$ cat config.mk
export PLATFORM = ihp-sg13g2
export DESIGN_NAME = lb_stream_ctrl
export DESIGN_NICKNAME = d
export VERILOG_FILES = /design/src/rtl/lb_stream_ctrl.sv
export SDC_FILE = /design/constraint.sdc
export NUM_CORES = 1
export LEC_CHECK = 0
export ABC_CLOCK_PERIOD_IN_PS = 3460
export BUFFER_PORTS_ARGS = -buffer_cell sg13g2_buf_4
export CAP_MARGIN = 20
export CORE_ASPECT_RATIO = 1.1
export CORE_UTILIZATION = 53
export DETAILED_ROUTE_END_ITERATION = 8
export GPL_ROUTABILITY_DRIVEN = 0
export PLACE_DENSITY = 0.88
export SYNTH_ARGS = -nofsm -noshare
export SYNTH_HDL_FRONTEND = slang
export SYNTH_SLANG_ARGS = --single-unit
$ cat constraint.sdc
create_clock -name CLK -period 3.46 [get_ports CLK]
set_input_delay 0.346 -clock CLK [delete_from_list [all_inputs] [get_ports CLK]]
set_output_delay 0.346 -clock CLK [all_outputs]
set_load 0.01 [all_outputs]
$ cat src/rtl/lb_stream_ctrl.sv
// Line-buffer frame sequencer: accepts a raster stream, writes it through to the buffer and flags
// complete stencil windows one cycle after acceptance; input stalls while the output slot is full.
module lb_stream_ctrl #(
  parameter int IMG_W = 64,
  parameter int IMG_H = 64,
  parameter int KW    = 3,
  parameter int KH    = 3,
  parameter int CW    = $clog2(IMG_W),
  parameter int RW    = $clog2(IMG_H)
) (
  input  logic          CLK,
  input  logic          RESET,
  input  logic          start,
  input  logic          in_valid,
  input  logic [15:0]   in_data,
  output logic          in_ready,
  output logic          lb_wen,
  output logic [15:0]   lb_wdata,
  output logic          out_valid,
  input  logic          out_ready,
  output logic [RW-1:0] out_row,
  output logic [CW-1:0] out_col,
  output logic          out_last,
  output logic          busy,
  output logic          frame_done
);

  typedef enum logic [1:0] {IDLE, ACTIVE, DONE} state_t;

  localparam logic [CW-1:0] COL_LAST = CW'(IMG_W - 1);
  localparam logic [RW-1:0] ROW_LAST = RW'(IMG_H - 1);
  localparam logic [CW-1:0] COL_MIN  = CW'(KW - 1);
  localparam logic [RW-1:0] ROW_MIN  = RW'(KH - 1);

  state_t        state_q, state_d;
  logic [CW-1:0] col_q, col_d;
  logic [RW-1:0] row_q, row_d;
  logic          ovld_q, ovld_d;
  logic [RW-1:0] orow_q, orow_d;
  logic [CW-1:0] ocol_q, ocol_d;
  logic          olast_q, olast_d;
  logic          acc;
  logic          at_last;

  // The output slot frees up in the same cycle it is consumed, so a full pipe still moves 1 pixel/cycle.
  assign in_ready   = (state_q == ACTIVE) && (!ovld_q || out_ready);
  assign acc        = in_valid && in_ready;
  assign lb_wen     = acc;
  assign lb_wdata   = in_data;
  assign at_last    = (row_q == ROW_LAST) && (col_q == COL_LAST);
  assign frame_done = (state_q == DONE) && (!ovld_q || out_ready);
  assign busy       = (state_q != IDLE);
  assign out_valid  = ovld_q;
  assign out_row    = orow_q;
  assign out_col    = ocol_q;
  assign out_last   = olast_q;

  always_comb begin
    state_d = state_q;
    col_d   = col_q;
    row_d   = row_q;
    ovld_d  = ovld_q;
    orow_d  = orow_q;
    ocol_d  = ocol_q;
    olast_d = olast_q;

    case (state_q)
      IDLE: begin
        if (start) begin
          state_d = ACTIVE;
          col_d   = '0;
          row_d   = '0;
        end
      end
      ACTIVE: begin
        if (acc) begin
          if (col_q == COL_LAST) begin
            col_d = '0;
            if (row_q == ROW_LAST) state_d = DONE;
            else                   row_d   = row_q + 1'b1;
          end else begin
            col_d = col_q + 1'b1;
          end
        end
      end
      DONE: begin
        if (frame_done) state_d = IDLE;
      end
      default: state_d = IDLE;
    endcase

    if (acc) begin
      ovld_d  = (row_q >= ROW_MIN) && (col_q >= COL_MIN);
      olast_d = at_last;
      orow_d  = row_q;
      ocol_d  = col_q;
    end else if (out_ready) begin
      ovld_d  = 1'b0;
      olast_d = 1'b0;
    end
  end

  always_ff @(posedge CLK) begin
    if (RESET) begin
      state_q <= IDLE;
      col_q   <= '0;
      row_q   <= '0;
      ovld_q  <= 1'b0;
      orow_q  <= '0;
      ocol_q  <= '0;
      olast_q <= 1'b0;
    end else begin
      state_q <= state_d;
      col_q   <= col_d;
      row_q   <= row_d;
      ovld_q  <= ovld_d;
      orow_q  <= orow_d;
      ocol_q  <= ocol_d;
      olast_q <= olast_d;
    end
  end

endmodule

* Yosys cells after proc, flatten, opt, wreduce, memory -nomap -nowiden
Index checks and enable logic that the tools add are counted.
** Operators by class
- Reduce and logical (&&, ||, !) cells :: 14
- Multiplexer cells :: 17
- $lt $le $gt $ge :: 2
- Add/subtract/negate cells :: 2
- Equality and inequality tests :: 10
** Operator list (number)
- $mux 6 :: 6
- $pmux 6 s2 :: 2
- $add 6x1->6 const B :: 2
- $eq 6x6->1 const B :: 2
- $ge 6x2->1 const B :: 2
- $mux 2 :: 5
- $reduce_and 5->1 :: 2
- $ne 2x2->1 const B :: 4
- $pmux 2 s3 :: 1
- $reduce_bool 2->1 :: 3
- $logic_and 1x1->1 :: 5
- $ne 2x1->1 const B :: 2
- $mux 1 :: 3
- $reduce_and 3->1 :: 1
- $eq 2x1->1 const B :: 1
- $eq 2x2->1 const B :: 1
- $logic_not 2->1 :: 1
- $logic_not 1->1 :: 1
- $logic_or 1x1->1 :: 1
** Storage, ports and cells
- Input port bits :: 21
- Register bits :: 28
- Output and inout bits :: 34
- Logic and storage cells :: 52

* Logic depth before layout (Yosys ltp)
Gate-level depths: netlist of run 1.
- Word-level depth :: 6
- Depth in mapped cells :: 8
- Mapped depth without buffers :: 6

* Worst setup path before layout of run 1
No wires, ideal clock.
- Path kind :: input-to-output
- From :: in out_ready
- To :: out lb_wen
- Required time :: 3.114 ns
- Path slack :: 2.245 ns
- Arrival time :: 0.869 ns
- Stages on the path :: 6
- Path buffers :: 3
- Cell sequence :: nand2b_1 nand3_1 buf_4 inv_4 buf_2 buf_4
** Between the ends
- Word-level cells in the longest chain between the ends :: 3
** Ends and longest elaborated chain
- start, declared :: line 20 : input logic out_ready,
- $logic_or 1x1->1 :: line 46 : assign in_ready = (state_q == ACTIVE) && (!ovld_q || out_ready);
- $logic_and 1x1->1 :: line 46
- $logic_and 1x1->1 :: line 47 : assign acc = in_valid && in_ready;
- end, declared :: line 17 : output logic lb_wen,
Every way passes these cells.

* Worst setup path in the final report of run 1
- From :: reg state_q[0]
- To :: out lb_wen
** Between the ends
- Word-level cells in the longest chain between the ends :: 3
** Ends and longest elaborated chain
- start, declared :: line 35 : state_t state_q, state_d;
- start signal, assigned :: line 113 : state_q <= state_d;
- $eq 2x1->1 :: line 46
- $logic_and 1x1->1 :: line 46
- $logic_and 1x1->1 :: line 47
Every way passes these cells.

==> flow_metrics.env, run 1 <==
export IMPL_slowest_delay_ps=210
export IMPL_rows=19
export IMPL_relSlewSlack=0.918
export IMPL_hold_buffers=0
export IMPL_dieArea_sq_um=11000
export IMPL_synth_comb_area_leader="simple AND/OR/NAND/NOR gates"
export IMPL_initial_core_util=0.547
export IMPL_critPathArrivalTime_ps=1100
export IMPL_start_kind="register"
export IMPL_wl_per_cell_microns=21.1
export IMPL_tightest_slew_ps=205
export IMPL_rr_endpoint="row_q[3]"
export IMPL_cts_root_buf="buf_4"
export IMPL_num_tap_cells=0
export IMPL_synth_xor_area_frac=0.0334
export IMPL_synthSimpleGateAreaFrac=0.254
export IMPL_avgSynthCellArea_sq_um=15.8
export IMPL_synth_compound_gate_area_share=0.0948
export IMPL_crit_slowest_cell="dfrbpq_1"
export IMPL_r2r_cells=7
export IMPL_ios=55
export IMPL_viasPerCell=5.68
export IMPL_die_height_microns=109
export IMPL_yosysTopAreaCell="dfrbpq_1"
export IMPL_status="finished clean"
export IMPL_cp_end_kind="output port"
export IMPL_hpwl_microns=3440
export IMPL_ys_warn_count=1
export IMPL_diodes=0
export IMPL_ys_types=27
export IMPL_grt_pass1_vias=1137
export IMPL_fin_worst_skew_ps=5.68
export IMPL_crit_chain="nor2b_2 -> nand3_1 -> inv_4 -> buf_1 -> buf_4"
export IMPL_p_total_w=0.000581
export IMPL_synthFlopType="dfrbpq_1"
export IMPL_drv_fanout=0
export IMPL_numCtsBuffers=5
export IMPL_rr_startpoint="state_q[0]"
export IMPL_grt_start_max_net_pins=9
export IMPL_cts_sinks=28
export IMPL_vias=1159
export IMPL_tritoncts="built"
export IMPL_ant_nets=0
export IMPL_path_clk_slew_ps=50
export IMPL_post_route_drc_count=0
export IMPL_syn_to_final_growth_pct=17.7
export IMPL_vdd_drop_max_v=0.00255
export IMPL_drt_iter0_drc=115
export IMPL_powerDensity_nw_per_um2=190
export IMPL_yosysSeqAreaShare=0.527
export IMPL_routed_wl_microns=4300
export IMPL_synth_top_area_frac=0.527
export IMPL_clock_latency_ps=190
export IMPL_core_area_sq_um=4760
export IMPL_critPathMaxFanout=8
export IMPL_synth_commonest_cells="nand2_1 (30), dfrbpq_1 (28), a21oi_1 (22)"
export IMPL_rrSetupSlack_ps=2040
export IMPL_final_layout_size_suffix_gt1_frac=0.147
export IMPL_finalSetupViolCount=0
export IMPL_syn_inst=165
export IMPL_fin_tns_setup_ps=0
export IMPL_grt_overflow=0
export IMPL_antenna_found_initial=0
export IMPL_track_usage=0.0585
export IMPL_synthesis_area_sq_um=2600
export IMPL_portBuffers=22
export IMPL_hp_class="register to register"
export IMPL_clockBufferDepth=2
export IMPL_worstSetupEndpoint="lb_wen"
export IMPL_cts_setup_buffers=0
export IMPL_ctsResizeCount=0
export IMPL_synth_area_leaders="dfrbpq_1 (53%), nand2_1 (8.4%), a21oi_1 (7.7%), buf_1 (5.3%), xor2_1 (3.3%)"
export IMPL_htree_levels=2
export IMPL_drt_first_pass_iters=4
export IMPL_grt_first_pass_wirelength_microns=7160
export IMPL_p_leak_nw=122
export IMPL_hp_start="out_row[5]"
export IMPL_dieWidth_microns=102
export IMPL_rsz0062_at_grt="no"
export IMPL_synthMuxAreaShare=0.00697
export IMPL_critPathKind="register to output port"
export IMPL_maxSlewViolCount=0
export IMPL_synth_most_common_cell="nand2_1"
export IMPL_min_period_over_period=0.418
export IMPL_max_cap_violations=0
export IMPL_critPathRequiredTime_ps=3110
export IMPL_fmax_ghz=0.692
export IMPL_startpoint="state_q[0]"
export IMPL_synth_seq_cells=28
export IMPL_finalHoldViolCount=0
export IMPL_nNetsFinal=227
export IMPL_min_period_ps=1450
## worst max-delay path, delay by kind of cell (launching register included)
kind,cells,cell delay (ps)
buf+inv,3,330
flops,1,210
simple gates,2,370
## power breakdown
part	total (W)	switching, W	internal (W)
sequential	0.000439	0.00000105	0.000438
clock	0.000115	0.0000614	0.0000534
combinational	0.0000267	0.0000168	0.00000988
total	0.000581	0.0000793	0.000501
## flip-flops by register name, indices dropped and copies added (netlist names)
signal,count
out_last,1
col_q,6
state_q,2
out_row,6
out_valid,1
out_col,6
row_q,6
## per-stage QoR
stage                     cells  setup WS, ps  instance area, sq um   util  hold slack, ps
after floorplan             192          2250                  2800      -             294
after global placement      199          2060                  2990  0.629             290
after detailed placement    199          1990                  2990  0.629             296
after CTS                   204          2010                  3060  0.644             298
after global routing        204          1880                  3060  0.644             301
final                       204          2010                  3060  0.644             302
## per-layer routing
layer	vias up	GRT usage	wire, microns
Metal5	-	0	0
Metal2	511	0.172	2480
Metal4	0	0.000439	119
Metal1	616	-	-
Metal3	32	0.0753	1700
## layout by cell type (no fill, tap or decap)
cell,netlist,routed
nand2_1,30,30
dfrbpq_1,28,28
tiehi,1,28
buf_4,2,27
a21oi_1,22,22
nor2_1,11,11
buf_1,19,8
nand3_1,6,6
xor2_1,6,6
nand2b_1,5,5
nand4_1,4,4
o21ai_1,4,4
inv_1,3,3
and2_1,3,3
and4_1,3,3
nor2b_1,2,2
and3_1,2,2
or3_1,2,2
nand3b_1,2,2
nor4_1,2,2
nor2b_2,1,1
inv_4,1,1
nor3_1,1,1
and2_2,1,1
a22oi_1,1,1
mux2_1,1,1
## cell families (layout without fill, tap and decap cells)
group	count (synthesis)	count (layout)
xor gates and xnor gates	6	6
DFF	28	28
other	1	28
AOI/OAI and AO/OA	27	27
buffers and inverters	27	39
and+or+nand+nor	75	75
muxes	1	1
## layout make-up
cell class                      count  area (sq um)
Multi-Input combinational cell    109          1010
Tie cell                           28           203
Timing Repair Buffer               30           377
Sequential cell                    28          1370
Inverter                            4          27.2
Fill cell                         242          1690
Clock buffer                        5          72.6
## worst min path at each step
stage / end / slack, ps / cells past startpoint
after floorplan: row_q[0] / 290 / 2
after global placement: out_col[1] / 290 / 2
after detailed placement: out_row[5] / 300 / 2
after CTS: state_q[0] / 300 / 2
after global routing: out_row[5] / 300 / 2
final: out_row[5] / 300 / 2
No activity file was read; power rests on OpenSTA's default activity.
==> run 2, diff against run 1 <==
- ABC_CLOCK_PERIOD_IN_PS: 3460 -> 1300
- CORE_UTILIZATION: 53 -> 46
- PLACE_DENSITY: 0.88 -> 0.82
- clock period: 3.46 -> 1.3 ns (I/O delays scaled with it)
==> flow_metrics.env, run 2 (synthesis results as in run 1) <==
export IMPL_layout_setup_ws_ps=110
export IMPL_critPathKind="register to register"
export IMPL_vdd_drop_max_v=0.00263
export IMPL_fin_worst_skew_ps=4.58
export IMPL_max_cap_violations=0
export IMPL_ios=55
export IMPL_min_period_ps=1190
export IMPL_place_ws_ps=87.4
export IMPL_cts_root_buf="buf_4"
export IMPL_slowest_delay_ps=240
export IMPL_crit_chain="and2_2 -> and4_2 -> nand4_1 -> buf_1 -> o21ai_1 -> a21oi_1"
export IMPL_rows=20
export IMPL_dieWidth_microns=107
export IMPL_fmax_ghz=0.840
export IMPL_layout_commonest_cell="nand2_1"
export IMPL_post_route_drc_count=0
export IMPL_whs_ps=77.8
export IMPL_final_layout_size_suffix_gt1_frac=0.159
export IMPL_grt_pass1_vias=1188
export IMPL_final_cell_mix="nand2_1 (30), dfrbpq_1 (28), tiehi (28), buf_4 (27), a21oi_1 (22)"
export IMPL_grt_overflow=0
export IMPL_hpwl_microns=3420
export IMPL_p_total_w=0.00155
export IMPL_crit_slowest_cell="and4_2"
export IMPL_ant_nets=0
export IMPL_p_leak_nw=152
export IMPL_nNetsFinal=230
export IMPL_path_clk_slew_ps=50
export IMPL_stdcell_count=207
export IMPL_drt_iter0_drc=81
export IMPL_diodes=0
export IMPL_place_inst=201
export IMPL_clockBufferDepth=2
export IMPL_critPathArrivalTime_ps=1260
export IMPL_core_area_sq_um=5370
export IMPL_vias=1161
export IMPL_start_kind="register"
export IMPL_antenna_found_initial=0
export IMPL_syn_to_final_growth_pct=18.7
export IMPL_drv_fanout=0
export IMPL_maxSlewViolCount=0
export IMPL_grt_first_pass_wirelength_microns=7280
export IMPL_tritoncts="built"
export IMPL_drt_first_pass_iters=4
export IMPL_fin_tns_setup_ps=0
export IMPL_cp_end_kind="register"
export IMPL_hp_class="input port to register"
export IMPL_dieArea_sq_um=12200
export IMPL_numCtsBuffers=5
export IMPL_rsz0062_at_grt="no"
export IMPL_finalHoldViolCount=0
export IMPL_critPathMaxFanout=7
export IMPL_track_usage=0.0558
export IMPL_status="finished clean"
export IMPL_htree_levels=2
export IMPL_tightest_slew_ps=176
export IMPL_die_height_microns=114
export IMPL_critPathRequiredTime_ps=1370
export IMPL_wl_per_cell_microns=20.5
export IMPL_cts_sinks=28
export IMPL_fill_cells=313
export IMPL_clock_latency_ps=190
export IMPL_powerDensity_nw_per_um2=503
export IMPL_viasPerCell=5.61
export IMPL_grt_start_max_net_pins=9
export IMPL_num_tap_cells=0
export IMPL_initial_core_util=0.485
export IMPL_portBuffers=22
export IMPL_finalSetupViolCount=0
export IMPL_min_period_over_period=0.916
export IMPL_relSlewSlack=0.930
export IMPL_routed_wl_microns=4240
run 2: worst paths after layout:
kind / start / endpoint / slack [ps] / depth (start not counted)
hold reg to reg: out_row[4] / out_row[4] / 300 / 2
hold / removal: RESET / state_q[1] / 80 / 2
setup / recovery: col_q[1] / row_q[3] / 110 / 6
setup reg to reg: col_q[1] / row_q[3] / 110 / 6
run 2: worst max-delay path, delay by kind of cell, from the launching register on:
kind	cells	cell delay, ps
simple gates	3	570
flops	1	230
compound gates	2	160
buf+inv	1	110
run 2: final cells by class:
| class | count | area, sq um | area share |
|---|---|---|---|
| Tie cell | 28 | 203 | 0.0657 |
| Inverter | 4 | 27.2 | 0.00880 |
| Clock buffer | 5 | 72.6 | 0.0235 |
| Multi-Input combinational cell | 109 | 1010 | 0.328 |
| Timing Repair Buffer | 33 | 403 | 0.130 |
| Sequential cell | 28 | 1370 | 0.444 |
run 2: layer usage:
| layer | wire (microns) | vias to the layer above | GRT usage |
|---|---|---|---|
| Metal1 | - | 616 | - |
| Metal2 | 2510 | 526 | 0.155 |
| Metal3 | 1630 | 19 | 0.0773 |
| Metal4 | 99 | 0 | 0.000403 |
| Metal5 | 0 | - | 0 |
run 2: through the flow:
step,util,instance area [sq um]
CTS,0.573,3080
finish,0.576,3090
floorplan,-,2800
global placement,0.560,3010
global route,0.576,3090
detailed placement,0.560,3010
run 2: where the power goes:
group,internal [W],total [W],switching (W)
registers,0.00117,0.00117,0.00000253
logic,0.0000281,0.0000725,0.0000444
clock network,0.000142,0.000313,0.000171
total,0.00134,0.00155,0.000218
run 2: timing repair:
item	in CTS	in global routing
setup endpoints to repair	0	3
resized for setup	0	3
hold endpoints to repair	0	0
hold buffers	0	0
setup buffers	0	1
==> run 3, diff against run 2 <==
- BUFFER_PORTS_ARGS: -buffer_cell sg13g2_buf_4 -> -buffer_cell sg13g2_buf_2
- CAP_MARGIN: 20 -> unset
- PLACE_DENSITY: 0.82 -> 0.78
==> flow_metrics.env, run 3 (synthesis results as in run 1) <==
export IMPL_critPathMaxFanout=7
export IMPL_drt_iter0_drc=81
export IMPL_rows=20
export IMPL_grt_first_pass_wirelength_microns=6780
export IMPL_vdd_drop_max_v=0.00270
export IMPL_tightest_slew_ps=181
export IMPL_relSlewSlack=0.928
export IMPL_dieWidth_microns=107
export IMPL_tritoncts="built"
export IMPL_start_kind="register"
export IMPL_drt_first_pass_iters=4
export IMPL_min_period_over_period=0.924
export IMPL_critPathRequiredTime_ps=1360
export IMPL_min_period_ps=1200
export IMPL_cp_end_kind="register"
export IMPL_utilization=0.554
export IMPL_finalSetupViolCount=0
export IMPL_grt_pass1_vias=1182
export IMPL_wl_per_cell_microns=20.3
export IMPL_num_tap_cells=0
export IMPL_initial_core_util=0.485
export IMPL_powerDensity_nw_per_um2=519
export IMPL_core_area_sq_um=5370
export IMPL_portBuffers=22
export IMPL_layout_commonest_cell="nand2_1"
export IMPL_fin_worst_skew_ps=4.08
export IMPL_cts_sinks=28
export IMPL_cts_root_buf="buf_4"
export IMPL_post_route_drc_count=0
export IMPL_fmax_ghz=0.833
export IMPL_stdcell_count=207
export IMPL_final_cell_mix="nand2_1 (30), dfrbpq_1 (28), tiehi (28), buf_2 (24), a21oi_1 (22)"
export IMPL_place_inst=201
export IMPL_clockBufferDepth=2
export IMPL_final_layout_size_suffix_gt1_frac=0.159
export IMPL_placed_area_sq_um=2890
export IMPL_hpwl_microns=3220
export IMPL_grt_start_max_net_pins=9
export IMPL_critPathArrivalTime_ps=1260
export IMPL_clock_latency_ps=190
export IMPL_finalHoldViolCount=0
export IMPL_maxSlewViolCount=0
export IMPL_fin_tns_setup_ps=0
export IMPL_ios=55
export IMPL_syn_to_final_growth_pct=14.4
export IMPL_hp_class="input port to register"
export IMPL_dieArea_sq_um=12200
export IMPL_numCtsBuffers=5
export IMPL_antenna_found_initial=0
export IMPL_die_height_microns=114
export IMPL_diodes=0
export IMPL_max_cap_violations=0
export IMPL_status="finished clean"
export IMPL_vias=1164
export IMPL_ant_nets=0
export IMPL_layout_setup_ws_ps=98.9
export IMPL_rsz0062_at_grt="no"
export IMPL_routed_wl_microns=4210
export IMPL_viasPerCell=5.62
export IMPL_finalInstanceArea_sq_um=2980
export IMPL_grt_overflow=0
export IMPL_path_clk_slew_ps=50
export IMPL_place_ws_ps=105
export IMPL_drv_fanout=0
export IMPL_critPathKind="register to register"
export IMPL_track_usage=0.0514
export IMPL_htree_levels=2
export IMPL_hold_buffers=0
export IMPL_p_leak_nw=157
export IMPL_nNetsFinal=230
run 3: layer usage:
layer	part of all wire	track usage	wire, microns
Metal2	0.57	0.142	2390
Metal5	0	0	0
Metal3	0.40	0.0714	1680
Metal4	0.035	0.000403	147
run 3: worst paths after layout:
| check | start | to | slack [ps] | depth (start not counted) |
|---|---|---|---|---|
| setup / recovery | col_q[1] | row_q[4] | 100 | 6 |
| hold / removal | RESET | state_q[0] | 90 | 2 |
| setup reg to reg | col_q[1] | row_q[4] | 100 | 6 |
| hold reg to reg | out_col[4] | out_col[4] | 300 | 2 |
run 3: layout make-up:
type / instances / area (sq um)
clock buffers: 5 / 72.6
repair buffers: 33 / 290
tie cells: 28 / 203
flip-flops and latches: 28 / 1370
multi-input cells: 109 / 1010
fillers: 317 / 2390
inverters: 4 / 27.2
run 3: through the flow:
step	hold WS (ps)	total power, W
final	89.4	0.00155
after detailed placement	260	0.00125
after global placement	260	0.00125
after global routing	103	0.00159
after floorplan	259	0.00125
after CTS	93.1	0.00156
run 3: worst max-delay path, stage by stage, from the launching register on:
cell and delay [ps]:
dfrbpq_1 220, and2_2 150, and4_1 250, nand4_1 110, buf_2 110, or3_1 130
a21oi_1 80
run 3: report_power, final:
group          internal, W  switching [W]  total (W)
logic            0.0000233      0.0000444  0.0000676
registers          0.00117     0.00000223    0.00117
clock network     0.000142       0.000168   0.000311
total              0.00133       0.000215    0.00155
run 3: timing repair:
item                                    CTS  global route
endpoints found under the setup margin    0             2
gates resized for setup                   0             2
setup buffers                             0             1
